**src/rtl/spawn_scheduler.sv**
```systemverilog
// spawn_scheduler: turns LFSR bytes into spawn requests, one attempt per PERIOD clocks.
// Latency: entering WAIT_TICK with a free first sample -> o_spawn_valid high PERIOD+2 clocks later.
// Backpressure: the offer is held until i_spawn_ready; the tick timer is paused while offering.
// Ports:
//   i_clock, i_reset       clock, async active-high reset
//   i_start                level run request
//   i_rnd                  random byte from the LFSR
//   i_occupied             per-column blocked flags (sampled in CHECK)
//   o_rng_enable, o_busy   high whenever not IDLE (LFSR clears itself while disabled)
//   o_spawn_valid/_ready   spawn offer handshake, o_spawn_col/o_spawn_kind payload
//   o_drop_count           saturating count of ticks with no free column found
module spawn_scheduler #(
  parameter int NUM_COLS = 8,
  parameter int COL_W    = 3,
  parameter int PERIOD   = 1000000,
  parameter int CNT_W    = 20,
  parameter int MAX_TRY  = 4
) (
  input  logic                i_clock,
  input  logic                i_reset,
  input  logic                i_start,
  input  logic [7:0]          i_rnd,
  input  logic [NUM_COLS-1:0] i_occupied,
  output logic                o_rng_enable,
  output logic                o_spawn_valid,
  input  logic                i_spawn_ready,
  output logic [COL_W-1:0]    o_spawn_col,
  output logic [1:0]          o_spawn_kind,
  output logic                o_busy,
  output logic [7:0]          o_drop_count
);

  localparam int TRY_W = $clog2(MAX_TRY + 1);

  typedef enum logic [2:0] {
    S_IDLE,
    S_WAIT,
    S_SAMPLE,
    S_CHECK,
    S_OFFER
  } state_t;

  state_t           r_state, w_state_nxt;
  logic [CNT_W-1:0] r_timer, w_timer_nxt;
  logic [TRY_W-1:0] r_try, w_try_nxt;
  logic [7:0]       r_sample, w_sample_nxt;
  logic [COL_W-1:0] r_spawn_col, w_spawn_col_nxt;
  logic [1:0]       r_spawn_kind, w_spawn_kind_nxt;
  logic [7:0]       r_drop_count, w_drop_count_nxt;

  // Column indices that do not exist on the playfield read as blocked, so a
  // single lookup covers both the range test and the occupancy test.
  logic [(1<<COL_W)-1:0] w_occ_pad;
  logic [COL_W-1:0]      w_col;
  logic                  w_col_free;

  always_comb begin
    w_occ_pad = '1;
    for (int c = 0; c < NUM_COLS; c++) begin
      w_occ_pad[c] = i_occupied[c];
    end
  end

  assign w_col      = r_sample[COL_W-1:0];
  assign w_col_free = ~w_occ_pad[w_col];

  // Only the column and kind fields of the sample are consumed.
  logic w_unused;
  assign w_unused = ^r_sample;

  always_comb begin
    w_state_nxt      = r_state;
    w_timer_nxt      = r_timer;
    w_try_nxt        = r_try;
    w_sample_nxt     = r_sample;
    w_spawn_col_nxt  = r_spawn_col;
    w_spawn_kind_nxt = r_spawn_kind;
    w_drop_count_nxt = r_drop_count;
    case (r_state)
      S_IDLE: begin
        w_timer_nxt = '0;
        if (i_start) w_state_nxt = S_WAIT;
      end
      S_WAIT: begin
        if (!i_start) begin
          w_state_nxt = S_IDLE;
          w_timer_nxt = '0;
          w_try_nxt   = '0;
        end else if (r_timer == CNT_W'(PERIOD - 1)) begin
          w_state_nxt = S_SAMPLE;
          w_timer_nxt = '0;
          w_try_nxt   = '0;
        end else begin
          w_timer_nxt = r_timer + 1'b1;
        end
      end
      S_SAMPLE: begin
        if (!i_start) begin
          w_state_nxt = S_IDLE;
          w_try_nxt   = '0;
        end else begin
          w_sample_nxt = i_rnd;
          w_try_nxt    = r_try + 1'b1;
          w_state_nxt  = S_CHECK;
        end
      end
      S_CHECK: begin
        if (!i_start) begin
          w_state_nxt = S_IDLE;
          w_try_nxt   = '0;
        end else if (w_col_free) begin
          w_spawn_col_nxt  = w_col;
          w_spawn_kind_nxt = r_sample[7:6];
          w_state_nxt      = S_OFFER;
        end else if (r_try < TRY_W'(MAX_TRY)) begin
          // LFSR has moved on since the last sample, so retrying is meaningful.
          w_state_nxt = S_SAMPLE;
        end else begin
          if (r_drop_count != 8'hFF) w_drop_count_nxt = r_drop_count + 8'd1;
          w_state_nxt = S_WAIT;
          w_timer_nxt = '0;
        end
      end
      S_OFFER: begin
        // A deasserted start is honoured only after the pending offer is taken.
        if (i_spawn_ready) begin
          w_state_nxt = i_start ? S_WAIT : S_IDLE;
          w_timer_nxt = '0;
        end
      end
      default: begin
        w_state_nxt = S_IDLE;
        w_timer_nxt = '0;
        w_try_nxt   = '0;
      end
    endcase
  end

  always_ff @(posedge i_clock or posedge i_reset) begin
    if (i_reset) begin
      r_state      <= S_IDLE;
      r_timer      <= '0;
      r_try        <= '0;
      r_sample     <= '0;
      r_spawn_col  <= '0;
      r_spawn_kind <= '0;
      r_drop_count <= '0;
    end else begin
      r_state      <= w_state_nxt;
      r_timer      <= w_timer_nxt;
      r_try        <= w_try_nxt;
      r_sample     <= w_sample_nxt;
      r_spawn_col  <= w_spawn_col_nxt;
      r_spawn_kind <= w_spawn_kind_nxt;
      r_drop_count <= w_drop_count_nxt;
    end
  end

  // Valid is decoded from the state register so an async reset drops it at once.
  assign o_spawn_valid = (r_state == S_OFFER);
  assign o_busy        = (r_state != S_IDLE);
  assign o_rng_enable  = (r_state != S_IDLE);
  assign o_spawn_col   = r_spawn_col;
  assign o_spawn_kind  = r_spawn_kind;
  assign o_drop_count  = r_drop_count;

endmodule

```
**config.mk**
```make
export PLATFORM = asap7
export DESIGN_NAME = spawn_scheduler
export DESIGN_NICKNAME = d
export VERILOG_FILES = /design/src/rtl/spawn_scheduler.sv
export SDC_FILE = /design/constraint.sdc
export NUM_CORES = 1
export LEC_CHECK = 0
export ABC_CLOCK_PERIOD_IN_PS = 310
export BUFFER_PORTS_ARGS = -buffer_cell BUFx4_ASAP7_75t_R
export CAP_MARGIN = 25
export CORE_ASPECT_RATIO = 1.25
export CORE_MARGIN = 0.5
export CORE_UTILIZATION = 35
export CORNER = TC
export DETAILED_ROUTE_END_ITERATION = 16
export PLACE_DENSITY_LB_ADDON = 0.25
export SYNTH_ARGS = -nofsm -noshare
export SYNTH_HDL_FRONTEND = slang
export SYNTH_SLANG_ARGS = --single-unit
```
**constraint.sdc**
```tcl
# times in ps, capacitances in fF
create_clock -name i_clock -period 310 [get_ports i_clock]
set_input_delay 15.5 -clock i_clock [delete_from_list [all_inputs] [get_ports i_clock]]
set_output_delay 15.5 -clock i_clock [all_outputs]
set_load 1 [all_outputs]
```
==> impl_metrics.env, run 1 <==
export IMPL_status="finished with violations"
export IMPL_violations="setup timing"
export IMPL_ys_seq_area_frac=0.447
export IMPL_finalInstanceArea_um2=49.9
export IMPL_clock_latency_ps=57
export IMPL_relSlewSlack=0.505
export IMPL_cts_sinks=44
export IMPL_cp_required_ps=352
export IMPL_hold_viol=0
export IMPL_internal_power_w=0.000420
export IMPL_setup_viol=2
export IMPL_synth_seq_cells=44
export IMPL_skew_ps=3.18
export IMPL_worstMarginPinSlew_ps=158
export IMPL_worstSetupPathType="reg -> reg"
export IMPL_drc_errors=0
export IMPL_setup_tns_ps=-1.97
export IMPL_cts_root_buf="BUFx4"
export IMPL_first_pass_iters=4
export IMPL_grt_overflow=0
export IMPL_cpPeakStageDelay_ps=63
export IMPL_layout_worst_path_cycle_share=1.00
export IMPL_grt_pass1_vias=2729
export IMPL_reg2reg_slack_ps=-1
export IMPL_die_h_um=12.5
export IMPL_r2r_end="o_drop_count[5]"
export IMPL_drt_wl_total_um=682
export IMPL_vdd_ir_drop_max_uv=2790
export IMPL_finalMaxSlewViolations=0
export IMPL_cts_buffers=5
export IMPL_dp_cells=464
export IMPL_finalNonFillerCells=487
export IMPL_clk_pin_slew_ps=25
export IMPL_critPathLaunchType="flip-flop"
export IMPL_wl_per_cell_um=1.40
export IMPL_synth_cells=277
export IMPL_dpl_hpwl_um=507
export IMPL_worst_path_max_delay_cell="OR5x1"
export IMPL_htree_levels=2
export IMPL_die_w_um=10.2
export IMPL_clock_fmax_mhz=3220
export IMPL_seqPwrFrac=0.291
export IMPL_p_switching_w=0.000241
export IMPL_gp_congestion=0.509
export IMPL_grt_max_degree=28
export IMPL_crit_family="simple AND/OR/NAND/NOR gates"
export IMPL_m4_usage=0.0187
export IMPL_m3_usage=0.156
export IMPL_synth_cell_area_um2=37.3
export IMPL_die_area_um2=128
export IMPL_period_minus_slack_ps=311
export IMPL_cp_cell_sequence="BUFx6f > NOR2x2 > AO21x1 > AO222x2 > OR5x1 > OR3x1 > XNOR2x2"
export IMPL_rows=42
export IMPL_ant_nets=0
export IMPL_p_per_area_mw_per_mm2=13200
export IMPL_mostFrequentLayoutCell="INVx1"
export IMPL_crit_buf_inv=1
export IMPL_cts_tree="done"
export IMPL_placeableCoreArea_um2=104
export IMPL_portBuffers=32
export IMPL_leakage_nw=40.2
export IMPL_cap_violations=0
export IMPL_avgViaCountPerCell=5.76
export IMPL_pwr_share_clk=0.159
export IMPL_arrival_ps=353
export IMPL_clk_path_buf_depth=2
export IMPL_cp_max_fo=7
export IMPL_synthToLayoutAreaGrowth_pct=33.9
export IMPL_worst_r2r_cell_count=7
export IMPL_vias=2807
export IMPL_setup_slack_ps=-0.995
export IMPL_placed_cell_area_um2=47.7
export IMPL_combPwrFrac=0.550
export IMPL_hold_path_class="in -> async"
export IMPL_avgSynthCellArea_um2=0.135
export IMPL_swShare=0.364
export IMPL_m2_usage=0.150
export IMPL_grt_use_total=0.0716
export IMPL_start_util=0.358
export IMPL_synth_cell_types=29
export IMPL_rsz0062_at_grt="yes"
export IMPL_endpoint_kind="flip-flop"
export IMPL_final_cell_mix="INVx1 (46), DFFASRHQNx1 (44), TIEHIx1 (44), BUFx3 (38), BUFx4 (37)"
export IMPL_power_total_w=0.000661
export IMPL_nNetsFinal=423
export IMPL_worst_path_stages=7
export IMPL_r2r_start="r_sample[1]"
export IMPL_top_usage_layer="M3"
export IMPL_pin_count=36
export IMPL_drive_gt1_frac=0.337
export IMPL_yosysWarnings=1
export IMPL_drt_iter0_drc=36
export IMPL_diodes=0
export IMPL_grt_pass1_wl_mm=1.17
==> cell type report <==
cell class	count	area (um2)
Clock buffer	7	0.860
Tap cell	84	2.45
Multi-Input combinational cell	173	17.4
Inverter	46	2.01
Timing Repair Buffer	89	8.57
Tie cell	44	1.92
Fill cell	530	54.2
Sequential cell	44	16.7
==> routing by layer <==
layer / part of all wire / wire (um) / vias to the layer above
M1: - / - / 1133
M2: 0.38 / 258 / 1549
M3: 0.54 / 371 / 106
M4: 0.051 / 35 / 19
M5: 0.023 / 16 / 0
M6: 0 / 0 / 0
M7: 0 / 0 / -
==> repair_timing <==
item,4_1_cts,5_1_grt
pin swaps,8,4
setup endpoints to repair,12,28
resized for setup,2,1
hold endpoints to repair,7,4
hold buffers,8,4
gates cloned,0,0
setup buffers,0,4
==> registers in the layout, indices dropped and copies added, names as in the netlist <==
| name | flops |
|---|---|
| r_state | 3 |
| o_drop_count | 8 |
| r_try | 3 |
| r_timer | 20 |
| r_sample | 5 |
| o_spawn_kind | 2 |
| o_spawn_col | 3 |
==> worst max path at each step <==
stage	startpoint	to	slack (ps)
floorplan	r_timer[0]	r_timer[18]	-15
detailed placement	r_timer[3]	r_timer[18]	-8
global placement	r_timer[3]	r_timer[18]	-6
CTS	r_sample[1]	o_drop_count[5]	-3
finish	r_sample[1]	o_drop_count[5]	-1
global route	r_sample[1]	o_drop_count[4]	-9
==> cells in the mapped netlist (all sizes together) <==
master | instances | area, um2
AO221 | 1 | 0.146
OR3 | 19 | 1.66
AOI21 | 5 | 0.583
NOR3 | 3 | 0.481
AO32 | 3 | 0.350
AND4 | 5 | 0.510
AND2 | 7 | 0.612
OR4 | 10 | 1.02
AND3 | 9 | 0.787
OR2 | 8 | 0.700
AO21 | 34 | 2.97
DFFASRHQN | 44 | 16.7
BUF | 13 | 1.15
NOR2 | 13 | 1.20
INV | 46 | 2.01
OA21 | 16 | 1.63
OR5 | 3 | 0.350
TIEHI | 1 | 0.0437
OA31 | 2 | 0.437
OAI21 | 11 | 1.28
OA211 | 1 | 0.117
OAI22 | 1 | 0.146
NAND2 | 16 | 1.40
XNOR2 | 5 | 0.831
AO222 | 1 | 0.175
==> stage by stage <==
stage | utilization | setup WS [ps] | hold WS, ps
2_1_floorplan | - | -14.6 | 17.8
3_3_place_gp | 0.458 | -6.01 | 47.4
3_5_place_dp | 0.458 | -8.10 | 47.9
4_1_cts | 0.472 | -3.05 | 0.512
5_1_grt | 0.479 | -8.77 | 0.367
6_report | 0.479 | -0.995 | 0.256
==> cells by family (layout without fill, tap and decap cells) <==
logic type | Yosys count | after routing | synth area share
simple gates | 93 | 93 | 0.234
compound gates | 75 | 75 | 0.210
buf+inv | 59 | 142 | 0.0849
flops | 44 | 44 | 0.447
xor+xnor | 5 | 5 | 0.0223
other cells | 1 | 44 | 0.00117
==> power by group through the flow <==
stage                     Sequential [W]  Combinational [W]  Clock [W]
after floorplan                 0.000195           0.000242          0
after global placement          0.000197           0.000350          0
after detailed placement        0.000197           0.000351          0
after CTS                       0.000193           0.000355   0.000108
after global routing            0.000195           0.000380   0.000112
final                           0.000192           0.000363   0.000105
(Power assumes the default switching activity.)
==> inputs of run 2 (changes only) <==
--- a/config.mk
+++ b/config.mk
@@ -10,7 +10,7 @@
 export CAP_MARGIN = 25
 export CORE_ASPECT_RATIO = 1.25
 export CORE_MARGIN = 0.5
-export CORE_UTILIZATION = 35
+export CORE_UTILIZATION = 53
 export CORNER = TC
 export DETAILED_ROUTE_END_ITERATION = 16
 export PLACE_DENSITY_LB_ADDON = 0.25
==> impl_metrics.env, run 2 (same netlist as run 1, synthesis figures left out) <==
export IMPL_ant_nets=0
export IMPL_finalInstanceArea_um2=48.8
export IMPL_hold_viol=0
export IMPL_cts_buffers=5
export IMPL_final_cell_mix="INVx1 (46), DFFASRHQNx1 (44), TIEHIx1 (44), AO21x1 (34), BUFx3 (34)"
export IMPL_endpoint_kind="flip-flop"
export IMPL_leakage_nw=38.7
export IMPL_grt_pass1_vias=2727
export IMPL_seqCellArea_um2=16.7
export IMPL_grt_overflow=0
export IMPL_setup_viol=6
export IMPL_grt_pass1_wl_mm=1.15
export IMPL_status="finished with violations"
export IMPL_fillers=354
export IMPL_rsz0062_at_grt="yes"
export IMPL_wl_per_cell_um=1.44
export IMPL_hold_path_class="in -> async"
export IMPL_clock_fmax_mhz=3170
export IMPL_pin_count=36
export IMPL_placed_cell_area_um2=46.4
export IMPL_hold_ws_ps=6.11
export IMPL_violations="setup timing"
export IMPL_clk_path_buf_depth=2
export IMPL_finalMaxSlewViolations=0
export IMPL_die_h_um=10.4
export IMPL_combPwrFrac=0.553
export IMPL_r2r_start="r_sample[1]"
export IMPL_reg2reg_slack_ps=-6
export IMPL_portBuffers=32
export IMPL_worst_r2r_cell_count=7
export IMPL_cts_root_buf="BUFx2"
export IMPL_arrival_ps=356
export IMPL_cts_sinks=44
export IMPL_vdd_ir_drop_max_uv=3760
export IMPL_diodes=0
export IMPL_synthToLayoutAreaGrowth_pct=31.0
export IMPL_drt_iter0_drc=27
export IMPL_die_w_um=8.50
export IMPL_grt_max_degree=45
export IMPL_regMostFlops="r_timer"
export IMPL_drive_gt1_frac=0.338
export IMPL_drc_errors=0
export IMPL_critPathLaunchType="flip-flop"
export IMPL_cp_max_fo=9
export IMPL_layout_worst_path_cycle_share=1.02
export IMPL_fin_util=0.714
export IMPL_clk_pin_slew_ps=40
export IMPL_seqPwrFrac=0.300
export IMPL_first_pass_iters=3
export IMPL_period_minus_slack_ps=316
export IMPL_internal_power_w=0.000398
export IMPL_r2r_end="o_drop_count[5]"
export IMPL_avgViaCountPerCell=5.99
export IMPL_placeableCoreArea_um2=68.4
export IMPL_die_area_um2=88.2
export IMPL_cap_violations=0
export IMPL_drt_wl_total_um=672
export IMPL_swShare=0.377
export IMPL_multiInputGateArea_um2=17.5
export IMPL_worstMarginPinSlew_ps=130
export IMPL_grt_use_total=0.101
export IMPL_clock_latency_ps=55
export IMPL_p_per_area_mw_per_mm2=13100
export IMPL_worstSetupPathType="reg -> reg"
export IMPL_start_util=0.545
export IMPL_rows=34
export IMPL_p_switching_w=0.000241
export IMPL_largest_reg_flops=20
export IMPL_mostFrequentLayoutCell="INVx1"
export IMPL_vias=2802
export IMPL_dpl_hpwl_um=491
export IMPL_cp_required_ps=350
export IMPL_skew_ps=5.00
export IMPL_pwr_share_clk=0.146
export IMPL_relSlewSlack=0.593
export IMPL_setup_slack_ps=-5.86
export IMPL_htree_levels=2
export IMPL_nNetsFinal=419
export IMPL_cts_tree="done"
export IMPL_gp_congestion=0.532
run 2: cell types whose count changed in the layout (fill, tap and decap cells not counted):
cell / previous run / this run
INVx3: 0 / 1
NOR2x2: 1 / 2
BUFx3: 38 / 34
BUFx4: 37 / 32
NOR2x1: 12 / 11
BUFx2: 12 / 19
BUFx6f: 5 / 4
AND3x2: 0 / 1
AND3x1: 9 / 8
BUFx12f: 1 / 0
run 2: power groups by stage:
stage               clock (W)  combinational [W]  sequential [W]
finish              0.0000936           0.000354        0.000192
global placement            0           0.000332        0.000197
floorplan                   0           0.000242        0.000195
global route        0.0000988           0.000368        0.000195
CTS                 0.0000943           0.000343        0.000193
detailed placement          0           0.000335        0.000198
run 2: timing repair:
action | CTS | global route
endpoints found under the setup margin | 10 | 17
setup buffers | 3 | 3
hold endpoints to repair | 7 | 0
pin swaps | 3 | 8
hold buffers | 13 | 0
resized for setup | 2 | 2
gates cloned | 0 | 1
run 2: worst max path at each step:
stage | from | cells past startpoint | slack, ps | endpoint
5_1_grt | r_sample[1] | 7 | -12 | o_drop_count[3]
3_5_place_dp | r_sample[1] | 7 | -7 | o_drop_count[3]
2_1_floorplan | r_timer[0] | 6 | -15 | r_timer[18]
4_1_cts | r_sample[1] | 7 | -8 | o_drop_count[5]
3_3_place_gp | r_timer[3] | 6 | -3 | r_timer[18]
6_report | r_sample[1] | 7 | -6 | o_drop_count[5]
run 2: per-layer routing:
metal | part of all wire | vias to the layer above | routed length [um] | global-route usage
M5 | 0.030 | 0 | 20 | 0.0291
M1 | - | 1128 | - | -
M2 | 0.34 | 1516 | 228 | 0.222
M3 | 0.56 | 127 | 378 | 0.221
M6 | 0 | 0 | 0 | 0
M7 | 0 | - | 0 | 0
M4 | 0.064 | 31 | 43 | 0.0201
run 2: stage by stage:
step           cells  TNS (ps)  setup WS [ps]  power, W
2_1_floorplan    320     -42.8          -14.6  0.000437
3_3_place_gp     440     -5.78          -2.75  0.000529
3_5_place_dp     440     -19.5          -6.54  0.000533
4_1_cts          464     -31.1          -8.28  0.000631
5_1_grt          468     -71.6          -12.1  0.000662
6_report         468     -17.8          -5.86  0.000640
run 2: critical path, cell delays in order (launching register included):
cell	delay (ps)
DFFASRHQNx1	66
BUFx6f	25
NOR2x2	10
AO21x1	24
AO222x2	45
OR5x1	64
OR3x1	37
XNOR2x2	29
run 2: area by class of cell:
class                   instances  area share
tie cells                      44      0.0394
inverters                      46      0.0412
repair buffers                 85       0.163
flip-flops and latches         44       0.342
clock buffers                   7      0.0146
well taps                      68      0.0406
clock inverters                 1     0.00149
multi-input cells             173       0.358
==> inputs of run 3 (changes only) <==
--- a/config.mk
+++ b/config.mk
@@ -9,11 +9,12 @@
 export BUFFER_PORTS_ARGS = -buffer_cell BUFx4_ASAP7_75t_R
 export CAP_MARGIN = 25
 export CORE_ASPECT_RATIO = 1.25
-export CORE_MARGIN = 0.5
+export CORE_MARGIN = 2
 export CORE_UTILIZATION = 53
 export CORNER = TC
 export DETAILED_ROUTE_END_ITERATION = 16
 export PLACE_DENSITY_LB_ADDON = 0.25
+export SKIP_CTS_REPAIR_TIMING = 1
 export SYNTH_ARGS = -nofsm -noshare
 export SYNTH_HDL_FRONTEND = slang
 export SYNTH_SLANG_ARGS = --single-unit
==> impl_metrics.env, run 3 (same netlist as run 1, synthesis figures left out) <==
export IMPL_status="finished with violations"
export IMPL_violations="setup timing"
export IMPL_worst_r2r_cell_count=7
export IMPL_setup_viol=4
export IMPL_fin_util=0.715
export IMPL_mostFrequentLayoutCell="INVx1"
export IMPL_grt_pass1_wl_mm=1.13
export IMPL_largest_reg_flops=20
export IMPL_clock_fmax_mhz=3160
export IMPL_m2_usage=0.100
export IMPL_worstSetupPathType="reg -> reg"
export IMPL_setup_slack_ps=-6.04
export IMPL_worstMarginPinSlew_ps=132
export IMPL_endpoint_kind="flip-flop"
export IMPL_wl_per_cell_um=1.52
export IMPL_diodes=0
export IMPL_avgViaCountPerCell=6.08
export IMPL_critPathLaunchType="flip-flop"
export IMPL_grt_pass1_vias=2591
export IMPL_m3_usage=0.123
export IMPL_cts_sinks=44
export IMPL_cts_buffers=5
export IMPL_hold_viol=0
export IMPL_hold_ws_ps=1.94
export IMPL_skew_ps=6.00
export IMPL_rsz0062_at_grt="yes"
export IMPL_htree_levels=2
export IMPL_hold_path_class="in -> async"
export IMPL_pin_count=36
export IMPL_grt_use_total=0.0538
export IMPL_nNetsFinal=419
export IMPL_vdd_ir_drop_max_uv=3490
export IMPL_arrival_ps=354
export IMPL_finalMaxSlewViolations=0
export IMPL_die_h_um=13.4
export IMPL_p_per_area_mw_per_mm2=12800
export IMPL_ant_nets=0
export IMPL_die_area_um2=154
export IMPL_top_usage_layer="M3"
export IMPL_clock_latency_ps=54
export IMPL_gp_congestion=0.549
export IMPL_setup_tns_ps=-15.4
export IMPL_cp_max_fo=9
export IMPL_reg2reg_slack_ps=-6
export IMPL_r2r_end="o_drop_count[5]"
export IMPL_period_minus_slack_ps=316
export IMPL_grt_overflow=0
export IMPL_relSlewSlack=0.587
export IMPL_drive_gt1_frac=0.331
export IMPL_vias=2838
export IMPL_clk_pin_slew_ps=38
export IMPL_first_pass_iters=4
export IMPL_cts_root_buf="BUFx2"
export IMPL_start_util=0.549
export IMPL_r2r_start="r_sample[1]"
export IMPL_final_cell_mix="INVx1 (46), DFFASRHQNx1 (44), TIEHIx1 (44), BUFx3 (37), AO21x1 (34)"
export IMPL_cap_violations=0
export IMPL_die_w_um=11.5
export IMPL_synthToLayoutAreaGrowth_pct=30.2
export IMPL_cp_required_ps=348
export IMPL_power_total_w=0.000620
export IMPL_placed_cell_area_um2=46.3
export IMPL_drt_iter0_drc=62
export IMPL_drt_wl_total_um=711
export IMPL_grt_max_degree=45
export IMPL_rows=34
export IMPL_portBuffers=32
export IMPL_placeableCoreArea_um2=67.9
export IMPL_drc_errors=0
export IMPL_finalInstanceArea_um2=48.5
export IMPL_cts_tree="done"
export IMPL_leakage_nw=38.5
export IMPL_m4_usage=0.0189
export IMPL_dpl_hpwl_um=539
export IMPL_clk_path_buf_depth=2
export IMPL_layout_worst_path_cycle_share=1.02
export IMPL_regMostFlops="r_timer"
[run 3: cell types whose count changed in the layout (fill, tap and decap cells not counted), sizes merged]
cell | before | now
INV | 47 | 46
[run 3: layer usage]
| layer | share of wire | vias to the layer above | routed length (um) |
|---|---|---|---|
| M1 | - | 1126 | - |
| M2 | 0.32 | 1540 | 228 |
| M3 | 0.55 | 139 | 394 |
| M4 | 0.079 | 31 | 56 |
| M5 | 0.045 | 2 | 32 |
| M6 | 0 | 0 | 0 |
| M7 | 0 | - | 0 |
[run 3: area by class of cell]
| type | instances | area, um2 |
|---|---|---|
| multi-input cells | 173 | 17.4 |
| tie cells | 44 | 1.92 |
| repair buffers | 85 | 7.89 |
| well taps | 68 | 1.98 |
| flip-flops and latches | 44 | 16.7 |
| inverters | 46 | 2.01 |
| fillers | 361 | 19.4 |
| clock buffers | 7 | 0.642 |
[run 3: stage by stage]
step / setup WS [ps] / cells
after floorplan: -14.6 / 320
after global placement: -3.19 / 440
after detailed placement: -6.72 / 440
after CTS: -13.6 / 447
after global routing: -13.0 / 467
final: -6.04 / 467
[run 3: report_power, final]
group / switching (W) / internal (W) / total (W)
Combinational: 0.000156 / 0.000186 / 0.000343
Clock: 0.0000504 / 0.0000332 / 0.0000836
Sequential: 0.0000272 / 0.000166 / 0.000193
Total: 0.000234 / 0.000386 / 0.000620
[run 3: how the worst max path moves through the flow]
stage,startpoint,endpoint,cells after the start
3_3_place_gp,r_timer[3],r_timer[18],6
4_1_cts,r_timer[3],r_timer[18],6
2_1_floorplan,r_timer[0],r_timer[18],6
6_report,r_sample[1],o_drop_count[5],7
5_1_grt,r_sample[1],o_drop_count[5],7
3_5_place_dp,r_timer[3],r_timer[18],6
[run 3: critical path: stages, from the launching register on]
cell	delay [ps]
DFFASRHQNx1	65
BUFx6f	25
NOR2x2	9
AO21x1	24
AO222x2	45
OR5x1	65
OR3x1	37
XNOR2x2	29
